### config.mk
export PLATFORM = ihp-sg13g2
export DESIGN_NAME = vector_mem_sequencer
export DESIGN_NICKNAME = d
export VERILOG_FILES = /design/src/rtl/vector_mem_sequencer.sv
export SDC_FILE = /design/constraint.sdc
export NUM_CORES = 1
export LEC_CHECK = 0
export BUFFER_PORTS_ARGS = -buffer_cell sg13g2_buf_4
export CORE_UTILIZATION = 52
export DETAILED_ROUTE_END_ITERATION = 7
export GPL_TIMING_DRIVEN = 0
export HOLD_SLACK_MARGIN = 0.06
export PLACE_DENSITY = 0.9
export SLEW_MARGIN = 5
export SYNTH_ARGS = -nofsm -noshare
export SYNTH_HDL_FRONTEND = slang
export SYNTH_SLANG_ARGS = --single-unit
### constraint.sdc
create_clock -name clk -period 17.39 [get_ports clk]
set_input_delay 3.478 -clock clk [delete_from_list [all_inputs] [get_ports clk]]
set_output_delay 3.478 -clock clk [all_outputs]
set_load 0.01 [all_outputs]
### src/rtl/vector_mem_sequencer.sv
// ---------------------------------------------------------------------------
// vector_mem_sequencer
//
// MEM-stage sequencer for vector loads and stores. A LANES x ELEM_W vector
// access is split into one ELEM_W-wide memory transaction per lane on a simple
// req/ack port. Lane results of a load are assembled into load_vec, which feeds
// the MEM/WB segment. While an access is in flight the pipeline is stalled.
//
// Ports
//   clk          clock, rising edge
//   rst          asynchronous, active-high reset
//   start_load   vector load request (sampled in IDLE only)
//   start_store  vector store request (sampled in IDLE only)
//   base_addr    element address of lane 0, captured on accept
//   store_vec    store data, lane i = store_vec[i], captured on accept
//   mem_req      memory transaction valid
//   mem_we       1 = write, 0 = read (meaningful while mem_req is high)
//   mem_addr     element address of the current transaction
//   mem_wdata    write data of the current transaction
//   mem_rdata    read data, valid with mem_ack
//   mem_ack      transaction complete (ignored while mem_req is low)
//   load_vec     assembled load vector
//   stall        freeze the pipeline segments
//   busy         state is not IDLE
//   done         one-cycle pulse when an access completes
//   conflict     one-cycle pulse when load and store start together
// ---------------------------------------------------------------------------
module vector_mem_sequencer #(
  parameter int LANES  = 16,
  parameter int ELEM_W = 16,
  parameter int ADDR_W = 16
) (
  input  logic                           clk,
  input  logic                           rst,
  input  logic                           start_load,
  input  logic                           start_store,
  input  logic [ADDR_W-1:0]              base_addr,
  input  logic [LANES-1:0][ELEM_W-1:0]   store_vec,
  output logic                           mem_req,
  output logic                           mem_we,
  output logic [ADDR_W-1:0]              mem_addr,
  output logic [ELEM_W-1:0]              mem_wdata,
  input  logic [ELEM_W-1:0]              mem_rdata,
  input  logic                           mem_ack,
  output logic [LANES-1:0][ELEM_W-1:0]   load_vec,
  output logic                           stall,
  output logic                           busy,
  output logic                           done,
  output logic                           conflict
);

  localparam int IDX_W = (LANES > 1) ? $clog2(LANES) : 1;
  localparam logic [IDX_W-1:0] LAST_IDX = IDX_W'(LANES - 1);

  typedef enum logic [1:0] {
    S_IDLE   = 2'd0,
    S_ACCESS = 2'd1,
    S_DONE   = 2'd2
  } state_t;

  state_t                         state_q, state_d;
  logic [IDX_W-1:0]               idx_q, idx_d;
  logic                           op_we_q, op_we_d;
  logic [ADDR_W-1:0]              addr_q, addr_d;
  logic [LANES-1:0][ELEM_W-1:0]   wdata_q, wdata_d;
  logic [LANES-1:0][ELEM_W-1:0]   load_vec_q, load_vec_d;

  logic start_any;
  assign start_any = start_load | start_store;

  // State register. Reset clears everything, so an aborted access leaves no
  // partial load data behind and produces no done pulse.
  always_ff @(posedge clk or posedge rst) begin
    if (rst) begin
      state_q    <= S_IDLE;
      idx_q      <= '0;
      op_we_q    <= 1'b0;
      addr_q     <= '0;
      wdata_q    <= '0;
      load_vec_q <= '0;
    end else begin
      state_q    <= state_d;
      idx_q      <= idx_d;
      op_we_q    <= op_we_d;
      addr_q     <= addr_d;
      wdata_q    <= wdata_d;
      load_vec_q <= load_vec_d;
    end
  end

  // Next-state logic
  always_comb begin
    state_d    = state_q;
    idx_d      = idx_q;
    op_we_d    = op_we_q;
    addr_d     = addr_q;
    wdata_d    = wdata_q;
    load_vec_d = load_vec_q;

    unique case (state_q)
      S_IDLE: begin
        if (start_any) begin
          addr_d  = base_addr;
          wdata_d = store_vec;
          // Load wins when both requests arrive together.
          op_we_d = start_store & ~start_load;
          idx_d   = '0;
          state_d = S_ACCESS;
        end
      end

      S_ACCESS: begin
        if (mem_ack) begin
          if (!op_we_q) begin
            load_vec_d[idx_q] = mem_rdata;
          end
          // idx is left at the last lane on exit; it is reloaded on accept.
          if (idx_q == LAST_IDX) begin
            state_d = S_DONE;
          end else begin
            idx_d = idx_q + 1'b1;
          end
        end
      end

      S_DONE: begin
        state_d = S_IDLE;
      end

      default: begin
        state_d = S_IDLE;
      end
    endcase
  end

  // Outputs. stall and conflict depend on the live start inputs; they are
  // masked by rst so that every output reads 0 while reset is held.
  always_comb begin
    mem_req   = 1'b0;
    mem_we    = 1'b0;
    mem_addr  = '0;
    mem_wdata = '0;
    stall     = 1'b0;
    busy      = 1'b0;
    done      = 1'b0;
    conflict  = 1'b0;

    unique case (state_q)
      S_IDLE: begin
        stall    = start_any & ~rst;
        conflict = start_load & start_store & ~rst;
      end

      S_ACCESS: begin
        mem_req   = 1'b1;
        mem_we    = op_we_q;
        // Address wraps modulo 2^ADDR_W.
        mem_addr  = addr_q + ADDR_W'(idx_q);
        mem_wdata = wdata_q[idx_q];
        stall     = 1'b1;
        busy      = 1'b1;
      end

      S_DONE: begin
        // stall is released here so the downstream segment samples load_vec.
        busy = 1'b1;
        done = 1'b1;
      end

      default: begin
        mem_req = 1'b0;
      end
    endcase
  end

  assign load_vec = load_vec_q;

endmodule

==> flow_summary.ini, run 1 <==
[worst_setup_path]
crit_type = primary input to output port
crit_end = conflict
crit_arrival_ns = 5.06
crit_chain = buf_4 > inv_1 > buf_1 > buf_1 > buf_1 > buf_1 > buf_1 > and4_1 > buf_4
cpMaxStageDelayCell = buf_1
crit_top_cell = buf_1
reg2reg_depth = 11
crit_path_start_kind = primary input
crit_required_ns = 13.91
r2r-end = load_vec[245]
rrSetupSlack_ns = 15.36
crit_fanout = 8
crit_start = rst
r2r-start = state_q[1]
worstSetupEndpointType = output port
critical-path-max-stage-delay_ns = 0.27

[sta]
relSlewSlack_pct = 81.49
fmaxAchievable_mhz = 117.1
post-route-period-util_pct = 49.12
hold_viol = 0
setup_viol_count_final = 0
drv_fanout = 1
postLayoutSetupSlackWorst_ns = 8.848
hold_slack_ns = 0.3163
rsz0062_at_grt = false
fin_crit_ns = 8.542
fin_tns_setup_ns = 0
worst_pin_slew_ns = 0.4642
skew_ns = 0.009721
slew_viol_final = 0

[floorplan]
die_area_sq_um = 101900
fp.dieW_um = 319.2
initial_core_util_pct = 52.92
taps = 0
die_h_um = 319.2
core_area_sq_um = 79350
rows = 74
io_pins = 587

[hold_path]
min_path_type = flop to flop

[finish]
layout_common_cells = buf_4 (588), dfrbpq_1 (535), mux2_1 (524)
design_area_sq_um = 56000
final_common_cell = buf_4
area_growth_pct = 33.34
antenna_cells = 0
fin_nets = 2570
nFillCells = 2762
layout-drive-gt1-share_pct = 33.07

[clock_network]
clock_latency_ns = 0.33
cts_setup_buffers = 0
ctsHoldBuffers = 0
cts_inserted_buffers = 84
cts_tree = done
cts_buffer_depth = 3
cts_max_level = 4
clock_sinks = 535
cts_resized = 0
clk_pin_slew_ns = 0.02
root_buffer = buf_16

[placement]
placed_cell_area_sq_um = 51590
hpwl_um = 92680
place_ws_ns = 8.932
portBuffers = 569
gp_congestion = 0.5845

[detailed_routing]
drc = 0
wl_metal2_um = 62680
wl_metal3_um = 51250
vias = 16905
ant_nets = 0
viasPerCell = 7.385
route.metal4.wl_um = 9553
routedWlPerCell_um = 53.99
drtIter0Drc = 1486
dr.pass1.iters = 5
wl_um = 123600

[power]
power_density_nw_per_um2 = 103.6
p_leak_nw = 2115
total_power_mw = 5.800
peakVddDrop_mv = 1.056

[synth]
syn_area_sq_um = 42000
ys_warn_count = 1
netlist_top_cells_area = dfrbpq_1 (62%), mux2_1 (23%), mux4_1 (7.3%), buf_2 (0.99%), buf_1 (0.93%)
synthDistinctLibCells = 31
synth_largest_area_cell = dfrbpq_1
ys_seq_area_share_pct = 62.41
syn_nets = 1731
synthCells = 1438
yosys_register_bits = 535
syn_avg_cell_area_sq_um = 29.20
synth_top_area_share_pct = 62.41

[run_status]
failed_checks = max-fanout violations
run_status = complete, but fails checks

[run]
cap_violations = 0

[grt]
grt_pass1_vias = 17079
antenna_found_initial = 0
grt_overflow = 0
grt_use_total_pct = 15.48
grt_max_degree = 17
grt_pass1_wl_um = 170200
-- through the flow --
step / std cells / utilization (%)
3_5_place_dp: 2191 / 65.02
5_1_grt: 2289 / 70.57
2_1_floorplan: 1438 / -
6_report: 2289 / 70.57
3_3_place_gp: 2007 / 63.33
4_1_cts: 2289 / 70.57
-- flip-flops by register name (all words and copies together) (netlist names) --
register	flops
wdata_q	256
load_vec	256
idx_q	4
state_q	2
op_we_q	1
addr_q	16
-- worst max-delay path, delay by kind of cell --
family        cells  cell delay (ns)
simple gates      1             0.23
buf+inv           8             1.36
-- cells in the mapped netlist --
library cell  number
dfrbpq_1         535
mux2_1           524
mux4_1            80
buf_1             54
buf_2             46
and2_1            30
nand2_1           20
o21ai_1           20
buf_4             19
nor2_1            19
a21oi_1           17
buf_8             10
buf_16             8
inv_1              8
or3_1              7
xnor2_1            6
nand3_1            5
nor2b_1            5
xor2_1             5
and4_1             3
nor3_1             3
nor4_2             3
nor3_2             2
or2_1              2
a22oi_1            1
inv_8              1
nand2_2            1
nand2b_1           1
nand2b_2           1
nand3b_1           1
nand4_1            1
-- worst min path at each step --
stage | from | to | depth (start not counted) | slack (ns)
2_1_floorplan | wdata_q[159] | wdata_q[159] | 1 | 0.30
3_3_place_gp | wdata_q[89] | wdata_q[89] | 1 | 0.31
3_5_place_dp | wdata_q[252] | wdata_q[252] | 1 | 0.31
4_1_cts | wdata_q[2] | wdata_q[2] | 1 | 0.32
5_1_grt | load_vec[59] | load_vec[59] | 1 | 0.32
6_report | wdata_q[89] | wdata_q[89] | 1 | 0.32
-- cell type report --
type                            instances  area [sq um]  share of cell area (%)
Multi-Input combinational cell        757         14040                   25.08
Clock inverter                          1         5.443                0.009721
Inverter                                9         61.69                  0.1102
Clock buffer                           97          4400                   7.858
Buffer                                137          1684                   3.007
Timing Repair Buffer                  753          9595                   17.13
Sequential cell                       535         26210                   46.81
-- routing by layer --
layer	global-route usage, %	vias to the layer above	part of all wire (%)
Metal1	-	7409	-
Metal3	22.53	835	41
Metal5	0	-	0.078
Metal2	38.98	8642	51
Metal4	2.307	19	7.7
-- logic make-up after synthesis --
kind of cell    after synthesis  share of synthesized area [%]
compound gates               38                         0.8251
xor+xnor                     11                         0.3802
buf+inv                     146                          4.156
flops                       535                          62.41
mux                         604                          29.90
simple gates                104                          2.333
-- report_power, final --
part / switching (mW) / internal, mW / total, mW
Clock: 0.403 / 0.809 / 1.21
Sequential: 0.267 / 2.50 / 2.76
Combinational: 0.762 / 1.06 / 1.82
Total: 1.43 / 4.37 / 5.80
No activity file was read; power rests on OpenSTA's default activity.
==> run 2: changes to the inputs <==
--- a/config.mk
+++ b/config.mk
@@ -6,11 +6,11 @@
 export NUM_CORES = 1
 export LEC_CHECK = 0
 export BUFFER_PORTS_ARGS = -buffer_cell sg13g2_buf_4
-export CORE_UTILIZATION = 52
+export CORE_UTILIZATION = 49
 export DETAILED_ROUTE_END_ITERATION = 7
 export GPL_TIMING_DRIVEN = 0
 export HOLD_SLACK_MARGIN = 0.06
-export PLACE_DENSITY = 0.9
+export PLACE_DENSITY = 0.89
 export SLEW_MARGIN = 5
 export SYNTH_ARGS = -nofsm -noshare
 export SYNTH_HDL_FRONTEND = slang
==> constraint.sdc (replaced) <==
create_clock -name clk -period 7.1 [get_ports clk]
set_input_delay 1.42 -clock clk [delete_from_list [all_inputs] [get_ports clk]]
set_output_delay 1.42 -clock clk [all_outputs]
set_load 0.01 [all_outputs]
==> flow_summary.ini, run 2 (synthesis results as in run 1) <==
[finish]
final_common_cell = buf_4
layout_common_cells = buf_4 (588), dfrbpq_1 (535), mux2_1 (524)
antenna_cells = 0
area_growth_pct = 33.33
layout-drive-gt1-share_pct = 33.13
nFillCells = 3280
final_cells = 2288
design_area_sq_um = 55990
fin_nets = 2569

[sta]
fin_crit_ns = 4.351
postLayoutSetupSlackWorst_ns = 2.749
fin_tns_setup_ns = 0
post-route-period-util_pct = 61.28
slew_viol_final = 0
fmaxAchievable_mhz = 229.8
relSlewSlack_pct = 81.41
skew_ns = 0.009211
rsz0062_at_grt = false
drv_fanout = 1
worst_pin_slew_ns = 0.4662
hold_viol = 0
setup_viol_count_final = 0

[floorplan]
fp.dieW_um = 327.8
taps = 0
core_area_sq_um = 85080
initial_core_util_pct = 49.36
die_area_sq_um = 107400
die_h_um = 327.8
io_pins = 587
rows = 77

[worst_setup_path]
cpMaxStageDelayCell = buf_1
crit_path_start_kind = primary input
crit_fanout = 8
reg2reg_depth = 11
crit_top_cell = buf_1
crit_type = primary input to output port
crit_required_ns = 5.68
crit_arrival_ns = 2.93
crit_chain = buf_4 > inv_4 > buf_1 > buf_1 > buf_1 > buf_1 > buf_1 > and4_1 > buf_4
path_delay_family = buffers and inverters
critPathBufInv = 8
critical-path-max-stage-delay_ns = 0.28
worstSetupEndpointType = output port
cp.depth = 9

[detailed_routing]
wl_um = 123700
routedWlPerCell_um = 54.05
dr.pass1.iters = 5
vias = 16740
drc = 0
drtIter0Drc = 1412
ant_nets = 0
viasPerCell = 7.316

[clock_network]
clock_latency_ns = 0.32
clock_sinks = 535
root_buffer = buf_16
cts_setup_buffers = 0
clk_pin_slew_ns = 0.03
ctsHoldBuffers = 0
cts_resized = 0
cts_buffer_depth = 3
cts_tree = done
cts_inserted_buffers = 84
cts_max_level = 4

[grt]
grt_max_degree = 17
grt_pass1_wl_um = 171200
grt_overflow = 0
use_metal4_pct = 1.589
use_metal2_pct = 36.32
antenna_found_initial = 0
global_route.usage.metal3_pct = 22.31
grt_use_total_pct = 14.68
top_usage_layer = Metal2
grt_pass1_vias = 17203

[hold_path]
min_path_type = flop to flop
worstHoldPathCells = 1

[placement]
hpwl_um = 92680
portBuffers = 569
placed_cell_area_sq_um = 51590
gp_congestion = 0.5816
dp.cells = 2190
place_ws_ns = 2.824

[run_status]
run_status = complete, but fails checks
failed_checks = max-fanout violations

[power]
power_density_nw_per_um2 = 254.3
total_power_mw = 14.24
peakVddDrop_mv = 6.699
p_leak_nw = 2456

[run]
cap_violations = 0
==> run 2: changes by cell type in the layout (fill, tap and decap cells not counted), sizes merged <==
| cell | before | now |
|---|---|---|
| buf | 987 | 986 |
==> run 2: stage by stage <==
stage               hold WS, ns  utilization [%]
global placement         0.3080            59.07
CTS                      0.3175            65.81
floorplan                0.2986                -
global route             0.3211            65.81
finish                   0.3140            65.81
detailed placement       0.3094            60.63
==> run 2: worst paths after layout <==
check / to / start / slack (ns)
setup / recovery: conflict / rst / 2.75
setup reg to reg: load_vec[177] / state_q[1] / 5.07
min in group asynchronous: load_vec[187] / rst / 1.83
hold reg to reg: wdata_q[215] / wdata_q[215] / 0.31
max in group asynchronous: wdata_q[122] / rst / 4.43
hold / removal: wdata_q[215] / wdata_q[215] / 0.31
==> run 2: area by class of cell <==
class | count | area (sq um) | area share [%]
Buffer | 137 | 1684 | 3.007
Clock buffer | 97 | 4400 | 7.858
Clock inverter | 1 | 5.443 | 0.009721
Inverter | 9 | 67.13 | 0.1199
Multi-Input combinational cell | 757 | 14040 | 25.08
Sequential cell | 535 | 26210 | 46.81
Timing Repair Buffer | 752 | 9587 | 17.12
==> run 2: power breakdown <==
part	switching, mW	internal [mW]
sequential	0.655	6.12
combinational	1.91	2.59
clock	0.980	1.98
total	3.54	10.7
==> run 2: routing by layer <==
metal,up-vias,wire length [um]
Metal5,-,16
Metal4,4,7851
Metal3,724,53420
Metal2,8612,62370
Metal1,7400,-
==> run 2: worst register-to-register path, stage delays in order, from the launching register on <==
cell and delay [ns]:
dfrbpq_1 0.20, nand2b_2 0.13, buf_8 0.09, buf_1 0.22, inv_8 0.07, nand2_2 0.12
nor4_2 0.21, nand2_1 0.16, buf_4 0.15, buf_16 0.09, buf_1 0.23, mux2_1 0.22
==> run 3: changes to the inputs <==
==> constraint.sdc (replaced) <==
create_clock -name clk -period 4 [get_ports clk]
set_input_delay 0.8 -clock clk [delete_from_list [all_inputs] [get_ports clk]]
set_output_delay 0.8 -clock clk [all_outputs]
set_load 0.01 [all_outputs]
==> flow_summary.ini, run 3 (synthesis results as in run 1) <==
[run_status]
run_status = complete, but fails checks
failed_checks = max-fanout violations

[worst_setup_path]
path_delay_family = buffers and inverters
crit_required_ns = 3.20
critical-path-max-stage-delay_ns = 0.37
crit_type = flop to output port
cpMaxStageDelayCell = buf_1
critPathBufInv = 9
crit_chain = buf_2 > buf_8 > buf_1 > inv_1 > buf_2 > buf_1 > buf_2 > buf_1 > mux4_1 > and2_1 > buf_4
crit_fanout = 8
worstSetupEndpointType = output port
rrSetupSlack_ns = 2.00
crit_path_start_kind = flop
crit_arrival_ns = 2.41

[clock_network]
cts_resized = 0
cts_inserted_buffers = 84
cts_max_level = 4
clock_latency_ns = 0.33
cts_tree = done
ctsHoldBuffers = 0
cts_buffer_depth = 3
cts_setup_buffers = 0
root_buffer = buf_16
clock_sinks = 535
clk_pin_slew_ns = 0.03

[detailed_routing]
wl_metal2_um = 60520
viasPerCell = 7.242
route.metal4.wl_um = 7686
routedWlPerCell_um = 52.78
dr.pass1.iters = 5
drc = 0
ant_nets = 0
wl_metal3_um = 52480
wl_um = 120800
drtIter0Drc = 1379
vias = 16570

[floorplan]
core_area_sq_um = 85080
io_pins = 587
die_h_um = 327.8
fp.dieW_um = 327.8
die_area_sq_um = 107400
initial_core_util_pct = 49.36
rows = 77
taps = 0

[finish]
nFillCells = 3303
seq_area_sq_um = 26210
antenna_cells = 0
final_cells = 2288
layout-drive-gt1-share_pct = 33.13
layout_common_cells = buf_4 (588), dfrbpq_1 (535), mux2_1 (524)
area_growth_pct = 33.35
final_common_cell = buf_4
final_util_pct = 65.82
multi_input_area_sq_um = 14040
fin_nets = 2569
design_area_sq_um = 56000

[placement]
portBuffers = 569
gp_congestion = 0.5841
hpwl_um = 92610
dp.cells = 2190
placed_cell_area_sq_um = 51600

[sta]
fin_tns_setup_ns = 0
hold_viol = 0
fin_crit_ns = 3.205
skew_ns = 0.01689
slew_viol_final = 0
post-route-period-util_pct = 80.14
setup_viol_count_final = 0
rsz0062_at_grt = false
relSlewSlack_pct = 80.98
fmaxAchievable_mhz = 312.0
worst_pin_slew_ns = 0.4768
drv_fanout = 1

[grt]
grt_pass1_vias = 17204
antenna_found_initial = 0
grt_use_total_pct = 14.33
grt_pass1_wl_um = 167800
grt_overflow = 0
grt_max_degree = 17

[power]
power_density_nw_per_um2 = 449.6
total_power_mw = 25.18
p_leak_nw = 2451
peakVddDrop_mv = 9.468

[hold_path]
min_path_type = flop to flop

[run]
cap_violations = 0
run 3: final timing paths:
check / startpoint / depth (start not counted) / endpoint
max: idx_q[2] / 11 / mem_wdata[14]
min: wdata_q[126] / 1 / wdata_q[126]
max reg2reg: state_q[1] / 11 / load_vec[143]
min reg2reg: wdata_q[126] / 1 / wdata_q[126]
max in group asynchronous: rst / 7 / load_vec[230]
min in group asynchronous: rst / 3 / wdata_q[240]
run 3: layout make-up:
cell class | count | share of cell area, %
flip-flops and latches | 535 | 46.80
multi-input cells | 757 | 25.07
repair buffers | 752 | 17.12
clock buffers | 97 | 7.857
plain buffers | 137 | 3.007
inverters | 9 | 0.1328
clock inverters | 1 | 0.009720
run 3: per-stage QoR:
stage / hold WS (ns) / setup WS (ns)
after detailed placement: 0.3105 / 1.141
after global placement: 0.3081 / 0.8597
after CTS: 0.3164 / 0.7326
after floorplan: 0.2986 / 1.052
after global routing: 0.3223 / 0.6300
final: 0.3144 / 0.7946
run 3: per-layer routing:
metal   track usage (%)  up-vias  part of all wire [%]
Metal4            1.668       15                   6.4
Metal1                -     7406                     -
Metal2            35.30     8438                    50
Metal5                0        -                 0.070
Metal3            21.82      711                    43
run 3: worst reg2reg max path: stages (launching register included):
cell      delay [ns]
dfrbpq_1        0.18
nand2b_2        0.11
buf_8           0.09
buf_1           0.23
inv_8           0.07
nand2_2         0.12
nor4_2          0.25
nand2_1         0.13
buf_4           0.14
buf_16          0.10
buf_1           0.24
mux2_1          0.22
run 3: where the power goes:
part / switching, mW / internal (mW) / total [mW]
clock network: 1.71 / 3.52 / 5.23
logic: 3.37 / 4.61 / 7.97
registers: 1.12 / 10.9 / 12.0
total: 6.19 / 19.0 / 25.2
